[src/rtl/kw_tile_gather.sv]
// kw_tile_gather: double-buffered collector of WIDTH_1-bit rows into WIDTH_0-row packed tiles
module kw_tile_gather #(
  parameter int WIDTH_0 = 4,
  parameter int WIDTH_1 = 8
) (
  input  logic                               clk,
  input  logic                               rst,
  input  logic                               in_valid,
  output logic                               in_ready,
  input  logic [WIDTH_1-1:0]                 in_row,
  input  logic                               in_last,
  output logic                               out_valid,
  input  logic                               out_ready,
  output logic [WIDTH_0-1:0][WIDTH_1-1:0]    out_tile,
  output logic [$clog2(WIDTH_0+1)-1:0]       out_rows
);
  localparam int CW = (WIDTH_0 > 1) ? $clog2(WIDTH_0) : 1;
  localparam int RW = $clog2(WIDTH_0 + 1);
  logic [WIDTH_0-1:0][WIDTH_1-1:0] bank_q [2];
  logic [WIDTH_0-1:0][WIDTH_1-1:0] bank_d [2];
  logic [RW-1:0] rows_q [2];
  logic [RW-1:0] rows_d [2];
  logic [1:0] full_q, full_d;
  logic wr_bank_q, wr_bank_d, rd_bank_q, rd_bank_d;
  logic [CW-1:0] row_cnt_q, row_cnt_d;
  logic in_acc, out_acc, tile_close;
  // handshakes and the presented tile come from registered state only
  always_comb begin
    in_ready   = !full_q[wr_bank_q];
    out_valid  = full_q[rd_bank_q];
    out_tile   = out_valid ? bank_q[rd_bank_q] : '0;
    out_rows   = out_valid ? rows_q[rd_bank_q] : '0;
    in_acc     = in_valid && in_ready;
    out_acc    = out_valid && out_ready;
    tile_close = in_last || (row_cnt_q == CW'(WIDTH_0 - 1));
  end
  // read side frees rd_bank while write side fills wr_bank; both firing always hit different banks
  always_comb begin
    bank_d    = bank_q;
    rows_d    = rows_q;
    full_d    = full_q;
    wr_bank_d = wr_bank_q;
    rd_bank_d = rd_bank_q;
    row_cnt_d = row_cnt_q;
    if (out_acc) begin
      full_d[rd_bank_q] = 1'b0;
      bank_d[rd_bank_q] = '0;
      rd_bank_d         = !rd_bank_q;
    end
    if (in_acc) begin
      bank_d[wr_bank_q][row_cnt_q] = in_row;
      full_d[wr_bank_q] = full_d[wr_bank_q] | tile_close;
      rows_d[wr_bank_q] = tile_close ? RW'(row_cnt_q) + RW'(1) : rows_d[wr_bank_q];
      wr_bank_d         = wr_bank_q ^ tile_close;
      row_cnt_d         = tile_close ? '0 : row_cnt_q + CW'(1);
    end
  end
  // state registers; reset drops partial and held tiles
  always_ff @(posedge clk or posedge rst) begin
    if (rst) begin
      bank_q    <= '{default: '0};
      rows_q    <= '{default: '0};
      full_q    <= '0;
      wr_bank_q <= 1'b0;
      rd_bank_q <= 1'b0;
      row_cnt_q <= '0;
    end else begin
      bank_q    <= bank_d;
      rows_q    <= rows_d;
      full_q    <= full_d;
      wr_bank_q <= wr_bank_d;
      rd_bank_q <= rd_bank_d;
      row_cnt_q <= row_cnt_d;
    end
  end
endmodule

[config.mk]
export PLATFORM = ihp-sg13g2
export DESIGN_NAME = kw_tile_gather
export DESIGN_NICKNAME = d
export VERILOG_FILES = /design/src/rtl/kw_tile_gather.sv
export SDC_FILE = /design/constraint.sdc
export NUM_CORES = 1
export LEC_CHECK = 0
export ABC_CLOCK_PERIOD_IN_PS = 2200
export BUFFER_PORTS_ARGS = -buffer_cell sg13g2_buf_2
export CORE_MARGIN = 24
export CORE_UTILIZATION = 50
export DETAILED_ROUTE_END_ITERATION = 8
export GPL_TIMING_DRIVEN = 0
export PLACE_DENSITY_LB_ADDON = 0.05
export SKIP_LAST_GASP = 1
export SYNTH_ARGS = -nofsm -noshare
export SYNTH_HDL_FRONTEND = slang
export SYNTH_SLANG_ARGS = --single-unit
export TNS_END_PERCENT = 50
[constraint.sdc]
create_clock -name clk -period 2.2 [get_ports clk]
set_input_delay 0.22 -clock clk [delete_from_list [all_inputs] [get_ports clk]]
set_output_delay 0.22 -clock clk [all_outputs]
set_load 0.03 [all_outputs]
==> results of run 1 <==
through the flow:
step	setup WS [ns]	power [uW]
after floorplan	0.4510	4087
after global placement	-0.1797	4531
after detailed placement	0.5168	4651
after CTS	0.1609	5577
after global routing	0.05091	5834
final	0.2179	5546
sequential cells by signal, indices dropped and copies added, names as in the netlist:
name / flops
row_cnt_q: 2
rd_bank_q: 1
wr_bank_q: 1
rows_q: 6
full_q: 2
bank_q: 64
area by class of cell:
type / count / area, um2
plain buffers: 42 / 517.1
clock buffers: 17 / 391.9
clock inverters: 4 / 21.77
fillers: 761 / 5813
inverters: 10 / 54.43
multi-input cells: 286 / 3141
flip-flops and latches: 76 / 3723
repair buffers: 76 / 624.2
critical path, cell delays in order, from the launching register on:
cell and delay (ns):
dfrbpq_1 0.17, buf_4 0.08, buf_8 0.07, buf_1 0.15
a21oi_1 0.09, buf_2 0.09, buf_1 0.21, buf_4 0.17
buf_1 0.18, nor2_1 0.09, buf_2 0.12
cells by family after synthesis:
logic type / count (synthesis) / share of synthesized area (%)
AND/OR/NAND/NOR: 165 / 19.42
flip-flops: 76 / 50.07
multiplexers: 65 / 15.89
buffers and inverters: 52 / 7.687
AO/OA/AOI/OAI: 56 / 6.929
layout by cell type, fill, tap and decap left out, types with 19 or more instances in the layout:
cell type and n:
a21oi_1 41, buf_2 46, nor2b_1 37, buf_8 19, buf_1 48, mux2_1 64
dfrbpq_1 76, and2_1 68, buf_4 22, nor2_1 36
worst max path at each step:
stage	start	end	slack [ns]	cells after the start
2_1_floorplan	rst	bank_q[0]	0.45	1
3_3_place_gp	rst	bank_q[12]	-0.18	2
3_5_place_dp	rd_bank_q	out_tile[30]	0.52	10
4_1_cts	rd_bank_q	out_tile[30]	0.16	10
5_1_grt	rd_bank_q	out_tile[30]	0.05	10
6_report	rd_bank_q	out_tile[30]	0.22	10
power by group:
group          switching, uW  total [uW]  internal (uW)
registers                160        2740           2580
logic                    970        1890            917
clock network            370         923            553
synth_stat cells:
cell type  number  area share [%]
and2_1         68             8.3
dfrbpq_1       76              50
buf_8           3            0.95
nand2_1         5            0.49
a22oi_1         2            0.29
mux2_2          1            0.27
buf_1          12             1.2
mux2_1         64              16
nor2_1         36             3.5
or2_1           1            0.12
nor2b_2         2            0.34
o21ai_1        12             1.5
nand3_1         5            0.61
nor2_2          2            0.29
inv_1          10            0.73
a21oi_1        41             5.0
or3_1           1            0.17
buf_2           6            0.73
buf_4          21             4.1
nand3b_1        2            0.34
nor2b_1        37             4.5
a21o_1          1            0.17
nand2b_1        6            0.73
layer usage:
layer   routed length, um  vias up
Metal1                  -     1603
Metal2               7919     1453
Metal3               7203       33
Metal4                241        0
Metal5                  0        -
==> results by group, run 1 <==
Run status
  – Status: finished, violations left
  – Failing checks: fanout limit

Min path
  – Hold endpoint: full_q[0]
  – Hold Path Depth: 4
  – Hold Path Origin: out_ready
  – Hold Crit Class: in -> reg

Layout
  – Post-route cell area: between 8000 and 9000 um2
  – Nets: approximately 520
  – Layout area overhead: 13.96%
  – Final core utilization: 59.31%
  – Non-filler instance count after layout: 511
  – Share of cells above drive strength 1: 18.00%
  – ANT cells: 0

Power and ir drop
  – Pwr dens: around 650 nW/um2
  – Pleak: around 0.42 uW
  – Peak supply drop: a little over 8000 uV

Timing
  – RSZ-0062 raised after global routing: no
  – Final setup violation count: 0
  – Final hold violation count: 0
  – Worst slew pin tran: 0.2625 ns
  – Max-slew violation count: 0
  – Max-fanout violation count: 1
  – Period utilization: approximately nine tenths
  – Final min period: approximately 2 ns
  – Relative slew slack: 89.53%
  – Min Hold Slack: 0.1369 ns
  – Fmax: 504.5 MHz
  – Clk_skew: about 0.0037 ns
  – Fin Setup TNS: 0 ns

Job
  – Number of max-cap violations: 0

Setup path
  – CP Class: reg -> out
  – Crit path capture type: output port
  – Worst path arrival time: ~1.8 ns
  – CP Max Fanout: 8
  – WP data required: 1.98 ns
  – Worst r2r src: full_q[0]
  – Startpoint Class: flop
  – Reg2reg path depth: 6
  – Reg2Reg Capture Point: bank_q[60]
  – R2r setup slk: 1.01 ns

Global route
  – Routing usage on Metal4: 0.2034%
  – Pin count of the biggest net entering global routing: 17
  – Metal3 usage: 12.54%
  – Total congestion overflow: 0
  – First-pass GRT wire length: about 24 mm
  – Initial antenna violation count: 0
  – Vias in the first global route: 3465
  – Metal2 usage: 18.25%
  – Global Route Usage Sum: 7.589%
  – Layer with the highest usage: Metal2

CTS
  – H-tree Lvls: 4
  – CTS tree: built
  – Cts-stage hold buffer count: 0
  – Buffer type at the clock tree root: buf_4
  – Worst-path clk slew: approximately 0.04 ns
  – Post-CTS Setup Repair Bufs: 0
  – Num CTS Buffers: 17
  – PostCTS Resize Cnt: 0
  – Clock sink count: 76
  – Clk Latency, worst-skew pair: 0.33 ns
  – Longest Clk Path Bufs: 2

Detailed routing
  – Routed wire length: 15.36 mm
  – WL/cell: 30.07 um
  – Via count: 3089
  – Drt pass-1 iters: 4
  – DR DRC count: 0
  – Number of DRC markers in iteration 0: 130
  – Via density: 6.045
  – DRT antenna net count: 0

Die
  – FP Rows: 31
  – Overall die width: 169.9 um
  – Tap cells: 0
  – Initial Util: 52.04%
  – Area of the die: around 29000 um2
  – Area of the core: about 14000 um2
  – I/O pin count: 50
  – Die height: 169.9 um

Place
  – Dpl hpwl: ~11 mm
  – Placed cell count: 490
  – Dpl cell area: around 8100 um2
  – Routability Congestion: between 0.4 and 0.5
  – PortBufs: 40

Logic synthesis
  – Synth Net Count: 427
  – Post-Synthesis Cells: just over 400
  – Syn. warnings: 1
  – Cell variety after synth: 23
  – Post-synthesis sequential area ratio: 50.07%
  – Mapped Avg Cell Area: 17.96 um2
  – Synthesized flop and latch total: 76
  – Mapped Area: 7435 um2
No activity file was read; power rests on OpenSTA's default activity.
==> run 2: changes to the inputs <==
- RECOVER_POWER: unset -> 100
- REMOVE_ABC_BUFFERS: unset -> 1
==> results by group, run 2 (synthesized netlist as in run 1, its figures left out) <==
Run status
  – Status: finished, violations left
  – Failing checks: fanout limit

Die
  – Initial Util: 52.04%
  – I/O pin count: 50
  – Overall die width: 169.9 um
  – Area of the die: just under 30000 um2
  – Die height: roughly 170 um
  – Area of the core: 14290 um2
  – FP Rows: 31
  – Tap cells: 0

Place
  – Placed cell count: 466
  – Routability Congestion: 0.4854
  – Dpl hpwl: 10.09 mm
  – PortBufs: 49
  – DP Worst Slack: roughly 0.34 ns

CTS
  – Cts-stage hold buffer count: 0
  – Clk Latency, worst-skew pair: between 0.3 and 0.4 ns
  – CTS tree: built
  – H-tree Lvls: 4
  – Clock sink count: 76
  – Buffer type at the clock tree root: buf_4
  – Post-CTS Setup Repair Bufs: 0
  – PostCTS Resize Cnt: 0
  – Num CTS Buffers: 17
  – Longest Clk Path Bufs: 2
  – Worst-path clk slew: 0.03 ns

Power and ir drop
  – Power after layout: 5338 uW
  – Switching power: 1451 uW
  – Peak supply drop: approximately 7000 uV
  – Pwr dens: 662.6 nW/um2
  – Switching share of power: between 20% and 30%
  – Sequential power share: 51.2%
  – Combinational power share: 31.3%
  – Pleak: ~0.43 uW
  – Pint: just under 4000 uW
  – Clock power share: 17.5%

Timing
  – Final hold violation count: 0
  – Max-fanout violation count: 1
  – Setup ws final: between 0.2 and 0.25 ns
  – Clk_skew: 0.005655 ns
  – RSZ-0062 raised after global routing: no
  – Max-slew violation count: 0
  – Fin Setup TNS: 0 ns
  – Period utilization: 89.90%
  – Worst slew pin tran: 0.6723 ns
  – Final setup violation count: 0
  – Final min period: roughly 2 ns
  – Fmax: 505.6 MHz
  – Relative slew slack: 73.19%
  – Min Hold Slack: 0.1207 ns

Layout
  – Most frequent cells in the layout: 76 x dfrbpq_1, 68 x and2_1, 68 x buf_1
  – Non-filler instance count after layout: between 400 and 500
  – Commonest non-fill, non-tap cell in the layout: dfrbpq_1
  – Nets: 498
  – Fill count: slightly below 800
  – Share of cells above drive strength 1: around a tenth
  – Layout area overhead: 8.346%
  – Largest Register: bank_q
  – Max reg flops: 64
  – ANT cells: 0
  – Largest regs: bank_q: 64 flops, rows_q: 6 flops

Min path
  – Hold Crit Class: in -> reg
  – Hold Path Origin: in_valid
  – Hold endpoint: wr_bank_q
  – Hold Path Depth: 3

Global route
  – Total congestion overflow: 0
  – Pin count of the biggest net entering global routing: 17
  – First-pass GRT wire length: around 23 mm
  – Vias in the first global route: roughly 3300
  – Initial antenna violation count: 0
  – Global Route Usage Sum: 7.133%

Detailed routing
  – Via count: slightly below 3000
  – DRT antenna net count: 0
  – Number of DRC markers in iteration 0: 141
  – WL/cell: 29.50 um
  – DR DRC count: 0
  – Routed wire length: 14.37 mm
  – Via density: about 6.1
  – Drt pass-1 iters: 4

Setup path
  – CP Class: reg -> out
  – Crit-path slowest cell: buf_1
  – Reg2reg path depth: 8
  – Crit path cell chain: buf_1 -> buf_2 -> buf_2 -> nor2b_1 -> a21oi_1 -> buf_2 -> buf_1 -> nor2_1 -> buf_1
  – WP data required: a little under 2 ns
  – Startpoint Class: flop
  – CP Max Fanout: 8
  – Worst r2r src: rd_bank_q
  – R2r setup slk: approximately 0.66 ns
  – Crit path capture type: output port
  – Worst path arrival time: ~1.8 ns
  – Crit-path max cell delay: 0.20 ns
  – Reg2Reg Capture Point: bank_q[51]

Job
  – Number of max-cap violations: 0
==> run 2: changes by cell type in the layout (fill, tap and decap cells not counted), sizes merged <==
cell  change
buf      -24
==> run 2: how the worst max path moves through the flow <==
stage          startpoint           end  slack [ns]  cells after the start
2_1_floorplan   rd_bank_q   out_rows[0]       -0.15                      2
3_3_place_gp    rd_bank_q    bank_q[11]       -1.23                      3
3_5_place_dp    rd_bank_q   out_tile[0]        0.34                      9
4_1_cts         rd_bank_q   out_tile[0]       -0.02                      9
5_1_grt         rd_bank_q  out_tile[19]        0.03                      9
6_report        rd_bank_q   out_tile[6]        0.22                      9
==> run 2: cell type report <==
class                           count  area (um2)  share of cell area [%]
Timing Repair Buffer               94       729.4                   9.054
Clock buffer                       17       391.9                   4.865
Sequential cell                    76        3723                   46.22
Clock inverter                      4       21.77                  0.2703
Multi-Input combinational cell    286        3135                   38.92
Inverter                           10       54.43                  0.6757
==> run 2: critical path, delay by kind of cell (launching register included) <==
| kind | cells | cell delay (ns) |
|---|---|---|
| buf+inv | 6 | 1.00 |
| compound gates | 1 | 0.13 |
| simple gates | 2 | 0.12 |
| flops | 1 | 0.17 |
==> run 2: power by group through the flow <==
stage / Sequential [uW] / Clock, uW / Combinational [uW]
4_1_cts: 2740 / 941 / 1710
5_1_grt: 2770 / 1000 / 1860
3_3_place_gp: 2880 / 0 / 1450
2_1_floorplan: 2790 / 0 / 1100
3_5_place_dp: 2750 / 0 / 1700
6_report: 2730 / 935 / 1670
==> run 2: stage by stage <==
step	util [%]	cell area [um2]
2_1_floorplan	-	6918
3_3_place_gp	51.54	7363
3_5_place_dp	53.82	7689
4_1_cts	56.72	8103
5_1_grt	56.39	8056
6_report	56.39	8056
==> run 2: metal layers <==
metal / wire length [um] / global-route usage [%] / vias to the layer above
Metal5: 0 / 0 / -
Metal4: 178 / 0 / 0
Metal2: 7451 / 17.54 / 1401
Metal3: 6737 / 11.63 / 23
Metal1: - / - / 1547
==> run 3: changes to the inputs <==
- RECOVER_POWER: 100 -> 25
==> results by group, run 3 (synthesized netlist as in run 1, its figures left out) <==
Detailed routing
  – Via count: 2956
  – DRT antenna net count: 0
  – Via density: ~6.1
  – Drt pass-1 iters: 4
  – Number of DRC markers in iteration 0: 154
  – WL/cell: 29.54 um
  – Routed wire length: 14.39 mm
  – DR DRC count: 0

Power and ir drop
  – Pleak: around 0.43 uW
  – Switching share of power: 27.09%
  – Clock power share: between 10% and 20%
  – Peak supply drop: 6901 uV
  – Sequential power share: 50.9%
  – Pwr dens: between 600 and 700 nW/um2
  – Combinational power share: 31.7%
  – Switching power: 1456 uW
  – Pint: about 3900 uW

Die
  – FP Rows: 31
  – I/O pin count: 50
  – Initial Util: between 50% and 60%
  – Die height: about 170 um
  – Tap cells: 0
  – Area of the die: 28880 um2
  – Overall die width: 169.9 um
  – Area of the core: approximately 14000 um2

Timing
  – Worst slew pin tran: 0.6866 ns
  – Min Hold Slack: 0.1220 ns
  – Relative slew slack: 72.62%
  – Max-slew violation count: 0
  – RSZ-0062 raised after global routing: no
  – Final min period: 1.979 ns
  – Fmax: roughly 500 MHz
  – Final hold violation count: 0
  – Final setup violation count: 0
  – Max-fanout violation count: 1
  – Period utilization: 89.94%
  – Clk_skew: 0.005811 ns

Setup path
  – Crit path buf inv count: 6
  – CP most frequent cell: buf_2
  – Crit-path max cell delay: 0.20 ns
  – Worst r2r src: rd_bank_q
  – Crit path cell chain: buf_1 -> buf_2 -> buf_2 -> nor2b_1 -> a21oi_1 -> buf_2 -> buf_1 -> nor2_1 -> buf_2
  – Worst path arrival time: 1.76 ns
  – Crit-path slowest cell: buf_1
  – Reg2Reg Capture Point: bank_q[51]
  – CP endpoint: out_tile[30]
  – Crit path launch: rd_bank_q
  – CP Class: reg -> out
  – CP Depth: 9
  – R2r setup slk: 0.66 ns
  – Crit path capture type: output port
  – CP Max Fanout: 8
  – Startpoint Class: flop
  – WP data required: 1.98 ns
  – Reg2reg path depth: 8
  – Family with the most delay on the worst path: buffers and inverters

Min path
  – Hold Crit Class: in -> reg

Layout
  – Nets: 498
  – Fill count: 770
  – Most frequent cells in the layout: 76 x dfrbpq_1, 68 x and2_1, 64 x mux2_1
  – Largest Register: bank_q
  – Max reg flops: 64
  – Post-route cell area: about 8100 um2
  – Commonest non-fill, non-tap cell in the layout: dfrbpq_1
  – Layout area overhead: 9.126%
  – Share of cells above drive strength 1: 15.81%
  – ANT cells: 0
  – Non-filler instance count after layout: 487
  – Largest regs: bank_q: 64 flops, rows_q: 6 flops

CTS
  – H-tree Lvls: 4
  – Longest Clk Path Bufs: 2
  – Worst-path clk slew: 0.03 ns
  – Post-CTS Setup Repair Bufs: 0
  – Buffer type at the clock tree root: buf_4
  – CTS tree: built
  – Clk Latency, worst-skew pair: roughly 0.34 ns
  – Num CTS Buffers: 17
  – Clock sink count: 76

Place
  – Dpl cell area: 7689 um2
  – PortBufs: 49
  – Placed cell count: 466
  – Routability Congestion: 0.4854
  – Dpl hpwl: 10.09 mm

Global route
  – Pin count of the biggest net entering global routing: 17
  – Vias in the first global route: 3295
  – First-pass GRT wire length: 22.80 mm
  – Global Route Usage Sum: 7.133%
  – Initial antenna violation count: 0
  – Total congestion overflow: 0

Run status
  – Status: finished, violations left
  – Failing checks: fanout limit

Job
  – Number of max-cap violations: 0
run 3: routing by layer:
metal	wire [um]	up-vias	GRT usage, %
Metal1	-	1546	-
Metal2	7535	1386	17.54
Metal3	6741	24	11.63
Metal4	111	0	0
Metal5	0	-	0
run 3: metrics by stage:
stage          setup slack [ns]  setup TNS [ns]  utilization, %  total power [uW]
6_report                 0.2214               0           56.79              5376
5_1_grt                 0.04628               0           56.79              5677
4_1_cts                -0.02306         -0.2099           56.72              5388
3_5_place_dp             0.3424               0           53.82              4451
3_3_place_gp             -1.231         -104.52           51.54              4326
2_1_floorplan           -0.1451          -5.145               -              3890
run 3: power groups by stage:
stage / Combinational [uW] / Sequential (uW) / Clock (uW)
finish: 1700 / 2740 / 936
detailed placement: 1700 / 2750 / 0
global route: 1900 / 2780 / 1000
CTS: 1710 / 2740 / 941
floorplan: 1100 / 2790 / 0
global placement: 1450 / 2880 / 0
run 3: worst min-delay path by stage:
| stage | slack, ns | depth (start not counted) | start | end |
|---|---|---|---|---|
| finish | 0.12 | 3 | in_valid | wr_bank_q |
| floorplan | 0.26 | 2 | rows_q[3] | rows_q[3] |
| global route | 0.11 | 2 | in_row[4] | bank_q[36] |
| global placement | 0.27 | 2 | rows_q[3] | rows_q[3] |
| detailed placement | 0.27 | 2 | rows_q[4] | rows_q[4] |
| CTS | 0.12 | 3 | in_valid | wr_bank_q |
run 3: worst min-delay path, cell delays in order:
cell	delay (ns)
buf_2	0.08
nand2_1	0.06
o21ai_1	0.07
run 3: layout make-up:
type	count	area [um2]	share of cell area [%]
sequential	76	3723	45.89
multi-input combinational	286	3141	38.71
timing repair buffer	94	782.0	9.638
clock buffer	17	391.9	4.830
inverter	10	54.43	0.6708
clock inverter	4	21.77	0.2683
run 3: what timing repair did:
item                                    4_1_cts  5_1_grt
endpoints found under the setup margin       24       24
gates cloned                                  0        0
hold buffers                                  0        0
gates resized for setup                       0        6
